$ cat src/rtl/fixed_div_seq_if.sv
`default_nettype none
// ============================================================================
// Module   : fixed_div_seq_if
// Brief    : Operand/result handshake bundle for the sequential Fixed divider.
// Revision : 1.0
// ============================================================================
interface fixed_div_seq_if #(
  parameter int WIDTH = 32
);
  logic             in_valid;
  logic             in_ready;
  logic [WIDTH-1:0] a;
  logic [WIDTH-1:0] b;
  logic             out_valid;
  logic             out_ready;
  logic [WIDTH-1:0] q;
  logic             div_by_zero;
  logic             overflow;

  modport master (
    output in_valid, a, b, out_ready,
    input  in_ready, out_valid, q, div_by_zero, overflow
  );

  modport slave (
    input  in_valid, a, b, out_ready,
    output in_ready, out_valid, q, div_by_zero, overflow
  );
endinterface
`default_nettype wire

$ cat src/rtl/fixed_div_seq.sv
`default_nettype none
// ============================================================================
// Module   : fixed_div_seq
// Brief    : Signed fixed-point divider, restoring, one quotient bit per clock.
// Revision : 1.0
// ============================================================================
module fixed_div_seq #(
  parameter int WIDTH = 32,
  parameter int FRAC  = 16
) (
  input  logic           clk,
  input  logic           reset,
  fixed_div_seq_if.slave bus
);

  localparam int c_steps = WIDTH + FRAC;
  localparam int c_cnt_w = $clog2(c_steps);
  localparam logic [c_cnt_w-1:0] c_last      = c_cnt_w'(c_steps - 1);
  localparam logic [WIDTH-1:0]   c_fixed_max = {1'b0, {(WIDTH-1){1'b1}}};
  localparam logic [WIDTH-1:0]   c_fixed_min = {1'b1, {(WIDTH-2){1'b0}}, 1'b1};
  localparam logic [c_steps-1:0] c_pos_lim   = c_steps'(c_fixed_max);
  localparam logic [c_steps-1:0] c_neg_lim   = c_pos_lim + c_steps'(1);

  typedef enum logic [1:0] {
    IDLE = 2'd0,
    BUSY = 2'd1,
    DONE = 2'd2
  } state_t;

  state_t               r_state;
  state_t               w_state_next;
  logic                 w_in_ready;
  logic                 w_out_valid;

  logic                 r_sa;
  logic                 r_sb;
  logic [WIDTH-1:0]     r_abs_b;
  logic [c_steps-1:0]   r_dividend;
  logic [WIDTH:0]       r_rem;
  logic [c_steps-1:0]   r_quot;
  logic [c_cnt_w-1:0]   r_count;
  logic [WIDTH-1:0]     r_q;
  logic                 r_dbz;
  logic                 r_ovf;

  logic                 w_accept;
  logic                 w_b_zero;
  logic [WIDTH-1:0]     w_abs_a;
  logic [WIDTH-1:0]     w_abs_b;
  logic [WIDTH+1:0]     w_t;
  logic                 w_ge;
  logic [WIDTH:0]       w_rem_next;
  logic [c_steps-1:0]   w_quot_next;
  logic                 w_last;
  logic [WIDTH-1:0]     w_res_q;
  logic                 w_res_ovf;

  assign w_accept    = bus.in_valid && (r_state == IDLE);
  assign w_b_zero    = (bus.b == '0);
  assign w_abs_a     = bus.a[WIDTH-1] ? -bus.a : bus.a;
  assign w_abs_b     = bus.b[WIDTH-1] ? -bus.b : bus.b;

  // Trial subtraction: the difference fits in WIDTH+1 bits whenever it is taken.
  assign w_t         = {r_rem, r_dividend[c_steps-1]};
  assign w_ge        = (w_t >= {2'b00, r_abs_b});
  assign w_rem_next  = w_ge ? (w_t[WIDTH:0] - {1'b0, r_abs_b}) : w_t[WIDTH:0];
  assign w_quot_next = (r_quot << 1) | c_steps'(w_ge);
  assign w_last      = (r_state == BUSY) && (r_count == c_last);

  always_comb begin
    w_res_q   = w_quot_next[WIDTH-1:0];
    w_res_ovf = 1'b0;
    if (r_sa ^ r_sb) begin
      if (w_quot_next > c_neg_lim) begin
        w_res_q   = c_fixed_min;
        w_res_ovf = 1'b1;
      end else begin
        w_res_q = -w_quot_next[WIDTH-1:0];
      end
    end else if (w_quot_next > c_pos_lim) begin
      w_res_q   = c_fixed_max;
      w_res_ovf = 1'b1;
    end
  end

  always_ff @(posedge clk or posedge reset) begin
    if (reset) begin
      r_state <= IDLE;
    end else begin
      r_state <= w_state_next;
    end
  end

  always_comb begin
    w_state_next = r_state;
    w_in_ready   = 1'b0;
    w_out_valid  = 1'b0;
    case (r_state)
      IDLE: begin
        w_in_ready = 1'b1;
        if (bus.in_valid) begin
          w_state_next = w_b_zero ? DONE : BUSY;
        end
      end
      BUSY: begin
        if (r_count == c_last) begin
          w_state_next = DONE;
        end
      end
      DONE: begin
        w_out_valid = 1'b1;
        if (bus.out_ready) begin
          w_state_next = IDLE;
        end
      end
      default: w_state_next = IDLE;
    endcase
  end

  always_ff @(posedge clk or posedge reset) begin
    if (reset) begin
      r_sa       <= 1'b0;
      r_sb       <= 1'b0;
      r_abs_b    <= '0;
      r_dividend <= '0;
      r_rem      <= '0;
      r_quot     <= '0;
      r_count    <= '0;
      r_q        <= '0;
      r_dbz      <= 1'b0;
      r_ovf      <= 1'b0;
    end else if (w_accept) begin
      r_sa       <= bus.a[WIDTH-1];
      r_sb       <= bus.b[WIDTH-1];
      r_abs_b    <= w_abs_b;
      r_dividend <= {w_abs_a, {FRAC{1'b0}}};
      r_rem      <= '0;
      r_quot     <= '0;
      r_count    <= '0;
      if (w_b_zero) begin
        r_q   <= bus.a[WIDTH-1] ? c_fixed_min : c_fixed_max;
        r_dbz <= 1'b1;
        r_ovf <= 1'b0;
      end
    end else if (r_state == BUSY) begin
      r_dividend <= r_dividend << 1;
      r_rem      <= w_rem_next;
      r_quot     <= w_quot_next;
      r_count    <= r_count + c_cnt_w'(1);
      if (w_last) begin
        r_q   <= w_res_q;
        r_dbz <= 1'b0;
        r_ovf <= w_res_ovf;
      end
    end
  end

  assign bus.in_ready    = w_in_ready;
  assign bus.out_valid   = w_out_valid;
  assign bus.q           = r_q;
  assign bus.div_by_zero = r_dbz;
  assign bus.overflow    = r_ovf;

endmodule
`default_nettype wire

$ cat src/flat_wrapper.sv
// flat-port wrapper written by rule: the top's interface ports become plain ports
module fixed_div_seq_flat 
#(
  parameter int WIDTH = 32,
  parameter int FRAC  = 16
)
  (clk, reset, bus_in_valid, bus_a, bus_b, bus_out_ready, bus_in_ready, bus_out_valid, bus_q, bus_div_by_zero, bus_overflow);
  fixed_div_seq_if #(.WIDTH(WIDTH)) bus_i ();
  input  logic clk;
  input  logic reset;
  input wire logic [$bits(bus_i.in_valid)-1:0] bus_in_valid;
  input wire logic [$bits(bus_i.a)-1:0] bus_a;
  input wire logic [$bits(bus_i.b)-1:0] bus_b;
  input wire logic [$bits(bus_i.out_ready)-1:0] bus_out_ready;
  output wire logic [$bits(bus_i.in_ready)-1:0] bus_in_ready;
  output wire logic [$bits(bus_i.out_valid)-1:0] bus_out_valid;
  output wire logic [$bits(bus_i.q)-1:0] bus_q;
  output wire logic [$bits(bus_i.div_by_zero)-1:0] bus_div_by_zero;
  output wire logic [$bits(bus_i.overflow)-1:0] bus_overflow;
  assign bus_i.in_valid = bus_in_valid;
  assign bus_i.a = bus_a;
  assign bus_i.b = bus_b;
  assign bus_i.out_ready = bus_out_ready;
  assign bus_in_ready = bus_i.in_ready;
  assign bus_out_valid = bus_i.out_valid;
  assign bus_q = bus_i.q;
  assign bus_div_by_zero = bus_i.div_by_zero;
  assign bus_overflow = bus_i.overflow;
  fixed_div_seq #(.WIDTH(WIDTH), .FRAC(FRAC)) u_core (.clk(clk), .reset(reset), .bus(bus_i));
endmodule
$ cat config.mk
export PLATFORM = asap7
export DESIGN_NAME = fixed_div_seq_flat
export DESIGN_NICKNAME = d
export VERILOG_FILES = /design/src/rtl/fixed_div_seq_if.sv /design/src/rtl/fixed_div_seq.sv /design/src/flat_wrapper.sv
export SDC_FILE = /design/constraint.sdc
export NUM_CORES = 1
export LEC_CHECK = 0
export BUFFER_PORTS_ARGS = -buffer_cell BUFx2_ASAP7_75t_R
export CORE_MARGIN = 1.2
export CORE_UTILIZATION = 35
export CORNER = TC
export DETAILED_ROUTE_END_ITERATION = 8
export MAX_ROUTING_LAYER = M5
export PLACE_DENSITY_LB_ADDON = 0.08
export SYNTH_ARGS = -nofsm -noshare
export SYNTH_HDL_FRONTEND = slang
export SYNTH_SLANG_ARGS = --single-unit
$ cat constraint.sdc
# times in ps, capacitances in fF
create_clock -name clk -period 860 [get_ports clk]
set_input_delay 172 -clock clk [delete_from_list [all_inputs] [get_ports clk]]
set_output_delay 172 -clock clk [all_outputs]
set_load 2 [all_outputs]
==> results.tsv, run 1 <==
stage	metric	value	unit
worst_setup_path	critPathTopFamily	simple AND/OR/NAND/NOR gates	
worst_setup_path	critPathMaxFanout	11	
final_layout	nets	1718	
sta	setup_viol	0	
power	totalPowerFinal	2110	uW
logic_synthesis	synth_ff_type	DFFASRHQNx1	
routing	wl_per_cell	2.55	um
worst_setup_path	worst-r2r-setup-slack	235	ps
logic_synthesis	synth_area	195	sq um
place	place_congestion	0.599	
sta	hold_violations	0	
worst_hold_path	whs_endpoint	u_core.r_quot[43]	
worst_setup_path	crit_slowest_cell	OR5x1	
place	postPlaceCellArea	211	sq um
grt	grt_max_degree	92	
worst_setup_path	reg2reg_to	u_core.bus.q[23]	
final_layout	fin_area	218	sq um
clock_network	cts_tree	done	
final_layout	num-fill-cells	2776	
grt	grt_pass1_wl	7140	um
sta	tightest_slew	242	ps
clock_network	clock-sinks	188	
sta	period_share	82.8	%
clock_network	holdBufCountCts	0	
routing	wirelength	4670	um
clock_network	cts_resized	0	
run	cap_violations	0	
sta	max_freq	1400	MHz
sta	grt_setup_unrepaired	no	
routing	drc	0	
grt	grt_use_total	10.9	%
die	core_region_area	545	sq um
place	hpwlAfterDp	3230	um
routing	vias_per_cell	7.75	
worst_setup_path	r2r_start	u_core.r_abs_b[0]	
worst_hold_path	whs_path_depth	1	
logic_synthesis	synth_cells	1412	
logic_synthesis	synth_top_cell_by_area	DFFASRHQNx1	
clock_network	cts_root_buf	BUFx8	
logic_synthesis	async_reset_ff_share	100	%
worst_setup_path	slowest_delay	70	ps
logic_synthesis	ys_ff_latch	188	
die	num_rows	86	
die	die_area	675	sq um
power	p_leak	0.154	uW
logic_synthesis	synth_top_area_share	36.6	%
worst_setup_path	cp.required	916	ps
worst_setup_path	path_buf_inv	1	
die	start_util	35.7	%
clock_network	clk_latency	84	ps
sta	slew_headroom	24.3	%
grt	overflow	0	
logic_synthesis	synth.area.top_cells	DFFASRHQNx1 37%, XNOR2x2 7.8%, AO21x1 5.0%	
routing	dr.pass1.iters	4	
logic_synthesis	yosys_warnings	1	
logic_synthesis	synth_cell_types	38	
final_layout	antennaDiodeCount	0	
clock_network	cts_max_level	4	
place	io_buffers	103	
final_layout	fin_util	40.0	%
final_layout	layout-drive-gt1-share	31.1	%
clock_network	cts_buffers	17	
worst_setup_path	reg2regPathDepth	13	
sta	fin_tns_setup	0	ps
worst_setup_path	timing_worst_setup_path_type	in2reg	
sta	fin_crit	712	ps
worst_setup_path	start_kind	input pin	
routing	vias	14200	
worst_hold_path	hold_class	reg2reg	
worst_hold_path	worstHoldStart	u_core.r_quot[42]	
die	die_h	26.0	um
routing	drt-initial-drc-count	283	
grt	grt_pass1_vias	13000	
clock_network	clock_path_buffers	2	
worst_setup_path	worst_ep_arrival_time	768	ps
power	cellPowerDensity	9690	nW/um^2
logic_synthesis	syn_area_per_cell	0.138	sq um
logic_synthesis	ys_seq_area_share	36.6	%
final_layout	final_cell_mix	188 x DFFASRHQNx1, 188 x TIEHIx1, 125 x INVx1	
sta	finClkSkew	7.69	ps
outcome	status	finished clean	
clock_network	clk_pin_slew	14	ps
worst_setup_path	worst_setup_path_end_kind	register	
die	ios	104	
clock_network	post-cts-setup-buffers	0	
worst_setup_path	cp_cell_sequence	BUFx2 -> OR5x1 -> OR5x1 -> OR5x1 -> OR2x2 -> OR4x1 -> OR3x1 -> OR4x1 -> AO21x1 -> OR2x2 -> OAI22x1 -> OR2x2	
sta	holdWs	53.9	ps
final_layout	syn_to_final_growth	12.0	%
routing	final_antenna_net_count	0	
power	ir_drop	3.45	mV
sta	drv_slew	0	
die	fp.dieW	26.0	um
## routing by layer
layer  track usage [%]  up-vias  routed length (um)
M3                16.8      517                2300
M4                2.15       87                 265
M5                1.96        0                  97
M1                   -     5288                   -
M7                   -        -                   0
M2                20.0     8305                2010
M6                   -        0                   0
## logic make-up after synthesis
logic type,Yosys count,share of synthesized area [%]
buffers and inverters,211,6.05
XOR/XNOR,129,10.6
AND/OR/NAND/NOR,429,19.9
adder cells (fa/ha/maj),16,1.12
flip-flops,188,36.6
other,1,0.0225
AO/OA/AOI/OAI,438,25.6
## flip-flops by register name, summed over array words and instances, names as in the netlist
signal                  cells
u_core.r_count              6
u_core.bus.div_by_zero      1
u_core.r_state              2
u_core.r_rem               33
u_core.r_sa                 1
u_core.r_abs_b             32
u_core.r_quot              47
u_core.r_dividend          32
u_core.bus.q               32
u_core.r_sb                 1
u_core.bus.overflow         1
## where the power goes
group          total [uW]  leakage (uW)  switching [uW]  internal, uW
logic                1270         0.109             584           682
registers             568        0.0335             138           430
clock network         278        0.0112             109           169
total                2110         0.154             831          1280
## worst max path at each step
| stage | depth (start not counted) | from | end | slack, ps |
|---|---|---|---|---|
| after global routing | 12 | bus_b[4] | u_core.bus.q[9] | 137 |
| after detailed placement | 12 | bus_b[4] | u_core.bus.q[9] | 75 |
| after floorplan | 1 | reset | u_core.bus.div_by_zero | 174 |
| after CTS | 12 | bus_b[4] | u_core.bus.q[9] | 155 |
| final | 12 | bus_b[4] | u_core.bus.q[9] | 148 |
| after global placement | 12 | bus_b[4] | u_core.bus.q[9] | 79 |
## area by class of cell
cell class | count | area (sq um) | area share (%)
clock inverters | 6 | 0.569 | 0.261
inverters | 126 | 5.55 | 2.55
repair buffers | 116 | 8.94 | 4.10
multi-input cells | 1012 | 112 | 51.2
tie cells | 188 | 8.22 | 3.77
well taps | 172 | 5.02 | 2.30
clock buffers | 25 | 6.79 | 3.12
flip-flops and latches | 188 | 71.3 | 32.7
## Yosys cell counts (7+ instances only)
library cell,instances
OR5x1,7
OAI22x1,44
AO32x1,38
NAND2x1,89
AND2x2,72
OR2x2,32
DFFASRHQNx1,188
AND3x1,66
XOR2x2,34
OAI21x1,58
MAJx2,15
XNOR2x2,95
AND5x1,7
NOR2x1,18
AND4x1,34
INVx1,126
OR3x1,84
OA211x2,33
AO221x1,14
AO21x1,112
OR4x1,19
AOI21x1,26
AO22x1,19
OA21x2,74
BUFx2,83
## per-stage QoR
| step | worst slack, ps | std cells |
|---|---|---|
| floorplan | 174 | 1599 |
| global placement | 79.2 | 1802 |
| detailed placement | 74.9 | 1802 |
| CTS | 155 | 1833 |
| global route | 137 | 1833 |
| finish | 148 | 1833 |
(Power assumes the default switching activity.)
==> inputs of run 2 (changes only) <==
- ABC_AREA: not set -> 1
- clock period: 860 -> 611 ps (I/O delays scaled with it)
==> results.tsv, run 2 <==
stage	metric	value	unit	change
outcome	status	finished clean		unchanged
routing	final_antenna_net_count	0		unchanged
routing	dr.pass1.iters	4		unchanged
logic_synthesis	syn_area_per_cell	0.128	sq um	was 0.138 sq um
worst_setup_path	cp.required	668	ps	was 916 ps
die	fp.dieW	26.9	um	was 26.0 um
final_layout	reg_top3	u_core.r_quot x47, u_core.r_rem x33		unchanged
sta	hold_violations	0		unchanged
grt	grt_pass1_vias	13800		was 13,000
logic_synthesis	synth.area.top_cells	DFFASRHQNx1 34%, XOR2x2 8.7%, NAND2x1 6.4%		was DFFASRHQNx1 37%, XNOR2x2 7.8%, AO21x1 5.0%
routing	drc	0		unchanged
logic_synthesis	synth_area	209	sq um	was 195 sq um
sta	slew_headroom	26.0	%	was 24.3%
routing	wl_per_cell	2.24	um	was 2.55 um
worst_setup_path	worst_setup_path_end_kind	register		unchanged
die	die_area	722	sq um	was 675 sq um
clock_network	clk_latency	84	ps	about the same
sta	setup_viol	0		unchanged
logic_synthesis	async_reset_ff_share	100	%	unchanged
worst_setup_path	critPathMaxFanout	20		was 11
routing	drt-initial-drc-count	288		was 283
die	die_h	26.9	um	was 26.0 um
final_layout	syn_to_final_growth	11.5	%	was 12.0%
grt	grt_max_degree	108		was 92
worst_setup_path	worst-r2r-setup-slack	96	ps	was 235 ps
logic_synthesis	synth_top_area_share	34.0	%	was 36.6%
grt	grt_use_total	10.4	%	was 10.9%
logic_synthesis	ys_seq_area_share	34.0	%	was 36.6%
clock_network	clk_pin_slew	16	ps	was 14 ps
clock_network	clock-sinks	188		unchanged
final_layout	final_cell_count_no_fill	2084		was 1,833
final_layout	largest_register_ffs	47		unchanged
worst_setup_path	timing_worst_setup_path_type	reg2reg		was in2reg
sta	max_freq	1940	MHz	
power	ir_drop	4.61	mV	was 3.45 mV
die	ios	104		unchanged
place	dp_cells	2052		was 1,802
worst_setup_path	worst_ep_arrival_time	572	ps	was 768 ps
clock_network	cts_buffers	17		unchanged
clock_network	cts_resized	0		unchanged
logic_synthesis	ys_ff_latch	188		unchanged
die	num_rows	90		was 86
clock_network	cts_root_buf	BUFx8		unchanged
final_layout	nets	1960		was 1,718
final_layout	final_cell_mix	272 x INVx1, 188 x DFFASRHQNx1, 188 x TIEHIx1		was 188 x DFFASRHQNx1, 188 x TIEHIx1, 125 x INVx1
worst_setup_path	start_kind	register		was input pin
worst_hold_path	hold_class	reg2reg		unchanged
logic_synthesis	yosys_warnings	1		unchanged
sta	fin_crit	515	ps	
worst_hold_path	whs_path_depth	1		unchanged
sta	tightest_slew	237	ps	was 242 ps
clock_network	clock_path_buffers	2		unchanged
routing	vias_per_cell	7.00		was 7.75
routing	wirelength	4670	um	about the same
place	hpwlAfterDp	3380	um	was 3230 um
sta	grt_setup_unrepaired	no		unchanged
place	io_buffers	103		unchanged
logic_synthesis	synth_top_cell_by_area	DFFASRHQNx1		unchanged
final_layout	num-fill-cells	3080		was 2,776
sta	finClkSkew	8.13	ps	was 7.69 ps
power	cellPowerDensity	12000	nW/um^2	was 9690 nW/um^2
final_layout	layout-drive-gt1-share	23.0	%	was 31.1%
place	place_congestion	0.610		was 0.599
clock_network	cts_max_level	4		unchanged
grt	grt_pass1_wl	7400	um	was 7140 um
worst_setup_path	reg2regPathDepth	14		was 13
grt	overflow	0		unchanged
clock_network	post-cts-setup-buffers	0		unchanged
run	cap_violations	0		unchanged
logic_synthesis	yosys-top-cells-count	275 x INVx1, 188 x DFFASRHQNx1, 154 x NAND2x1, 149 x AO21x1, 132 x NOR2x1		was 188 x DFFASRHQNx1, 126 x INVx1, 112 x AO21x1, 95 x XNOR2x2, 89 x NAND2x1
final_layout	antennaDiodeCount	0		unchanged
die	core_region_area	593	sq um	was 545 sq um
sta	period_share	84.3	%	
logic_synthesis	synth_cells	1638		was 1,412
clock_network	holdBufCountCts	0		unchanged
sta	drv_slew	0		unchanged
final_layout	final_common_cell	INVx1		
logic_synthesis	synth_ff_type	DFFASRHQNx1		unchanged
final_layout	regMostFlops	u_core.r_quot		unchanged
logic_synthesis	synth_cell_types	42		was 38
logic_synthesis	yosysMostFrequentCell	INVx1		was DFFASRHQNx1
routing	vias	14600		was 14,200
die	start_util	35.3	%	was 35.7%
power	p_leak	0.167	uW	was 0.154 uW
sta	fin_tns_setup	0	ps	unchanged
clock_network	cts_tree	done		unchanged
==> run 2: worst paths after layout <==
check / startpoint / to
worst max-delay path: u_core.r_dividend[47] / u_core.bus.q[19]
max in group asynchronous: reset / u_core.r_rem[0]
worst max register to register: u_core.r_dividend[47] / u_core.bus.q[19]
min in group asynchronous: reset / u_core.r_abs_b[22]
worst min register to register: u_core.r_sa / u_core.r_sa
worst min-delay path: u_core.r_sa / u_core.r_sa
==> run 2: layout make-up <==
| class | instances | area (sq um) | share of cell area, % |
|---|---|---|---|
| Tie cell | 188 | 8.22 | 3.52 |
| Inverter | 280 | 12.4 | 5.32 |
| Sequential cell | 188 | 71.3 | 30.5 |
| Clock inverter | 9 | 1.09 | 0.468 |
| Timing Repair Buffer | 122 | 9.40 | 4.03 |
| Clock buffer | 23 | 6.37 | 2.73 |
| Tap cell | 180 | 5.25 | 2.25 |
| Multi-Input combinational cell | 1094 | 120 | 51.2 |
==> run 2: cells by family (layout without fill, tap and decap cells) <==
group / count (synthesis) / after routing / share of synthesized area, %
simple gates: 486 / 486 / 21.8
flops: 188 / 188 / 34.0
other cells: 1 / 188 / 0.0209
fa+ha+maj: 1 / 1 / 0.0975
compound gates: 455 / 455 / 23.6
buf+inv: 355 / 434 / 8.88
xor+xnor: 152 / 152 / 11.7
==> run 2: per-layer routing <==
| metal | vias to the layer above | wire length, um | track usage (%) |
|---|---|---|---|
| M2 | 8321 | 2160 | 20.5 |
| M4 | 69 | 253 | 1.82 |
| M7 | - | 0 | - |
| M6 | 0 | 0 | - |
| M3 | 510 | 2170 | 14.9 |
| M1 | 5693 | - | - |
| M5 | 0 | 75 | 1.75 |
==> run 2: power by group <==
part | internal, uW | switching (uW)
registers | 461 | 127
logic | 817 | 1010
clock network | 228 | 160
==> run 2: metrics by stage <==
stage | instance area (sq um) | power (uW) | hold slack [ps] | worst slack [ps] | util (%)
after floorplan | 218 | 2240 | 55.4 | 147 | -
after global placement | 226 | 2430 | 58.4 | 48.5 | 38.1
after detailed placement | 226 | 2430 | 58.9 | 42.8 | 38.1
after CTS | 234 | 2830 | 58.4 | 97.7 | 39.4
after global routing | 234 | 2940 | 58.4 | 66.3 | 39.4
final | 234 | 2800 | 57.9 | 96.1 | 39.4
==> run 2: critical path, cell delays in order, from the launching register on <==
cell	delay, ps
DFFASRHQNx1	72
INVx1	16
NOR2x1	21
FAx1	40
NAND3x2	37
AOI21x1	24
AOI21x1	23
OAI21x1	24
AOI21x1	46
AND3x4	47
NAND3x1	16
AOI21x1	18
BUFx3	49
AOI21x1	24
OAI21x1	15
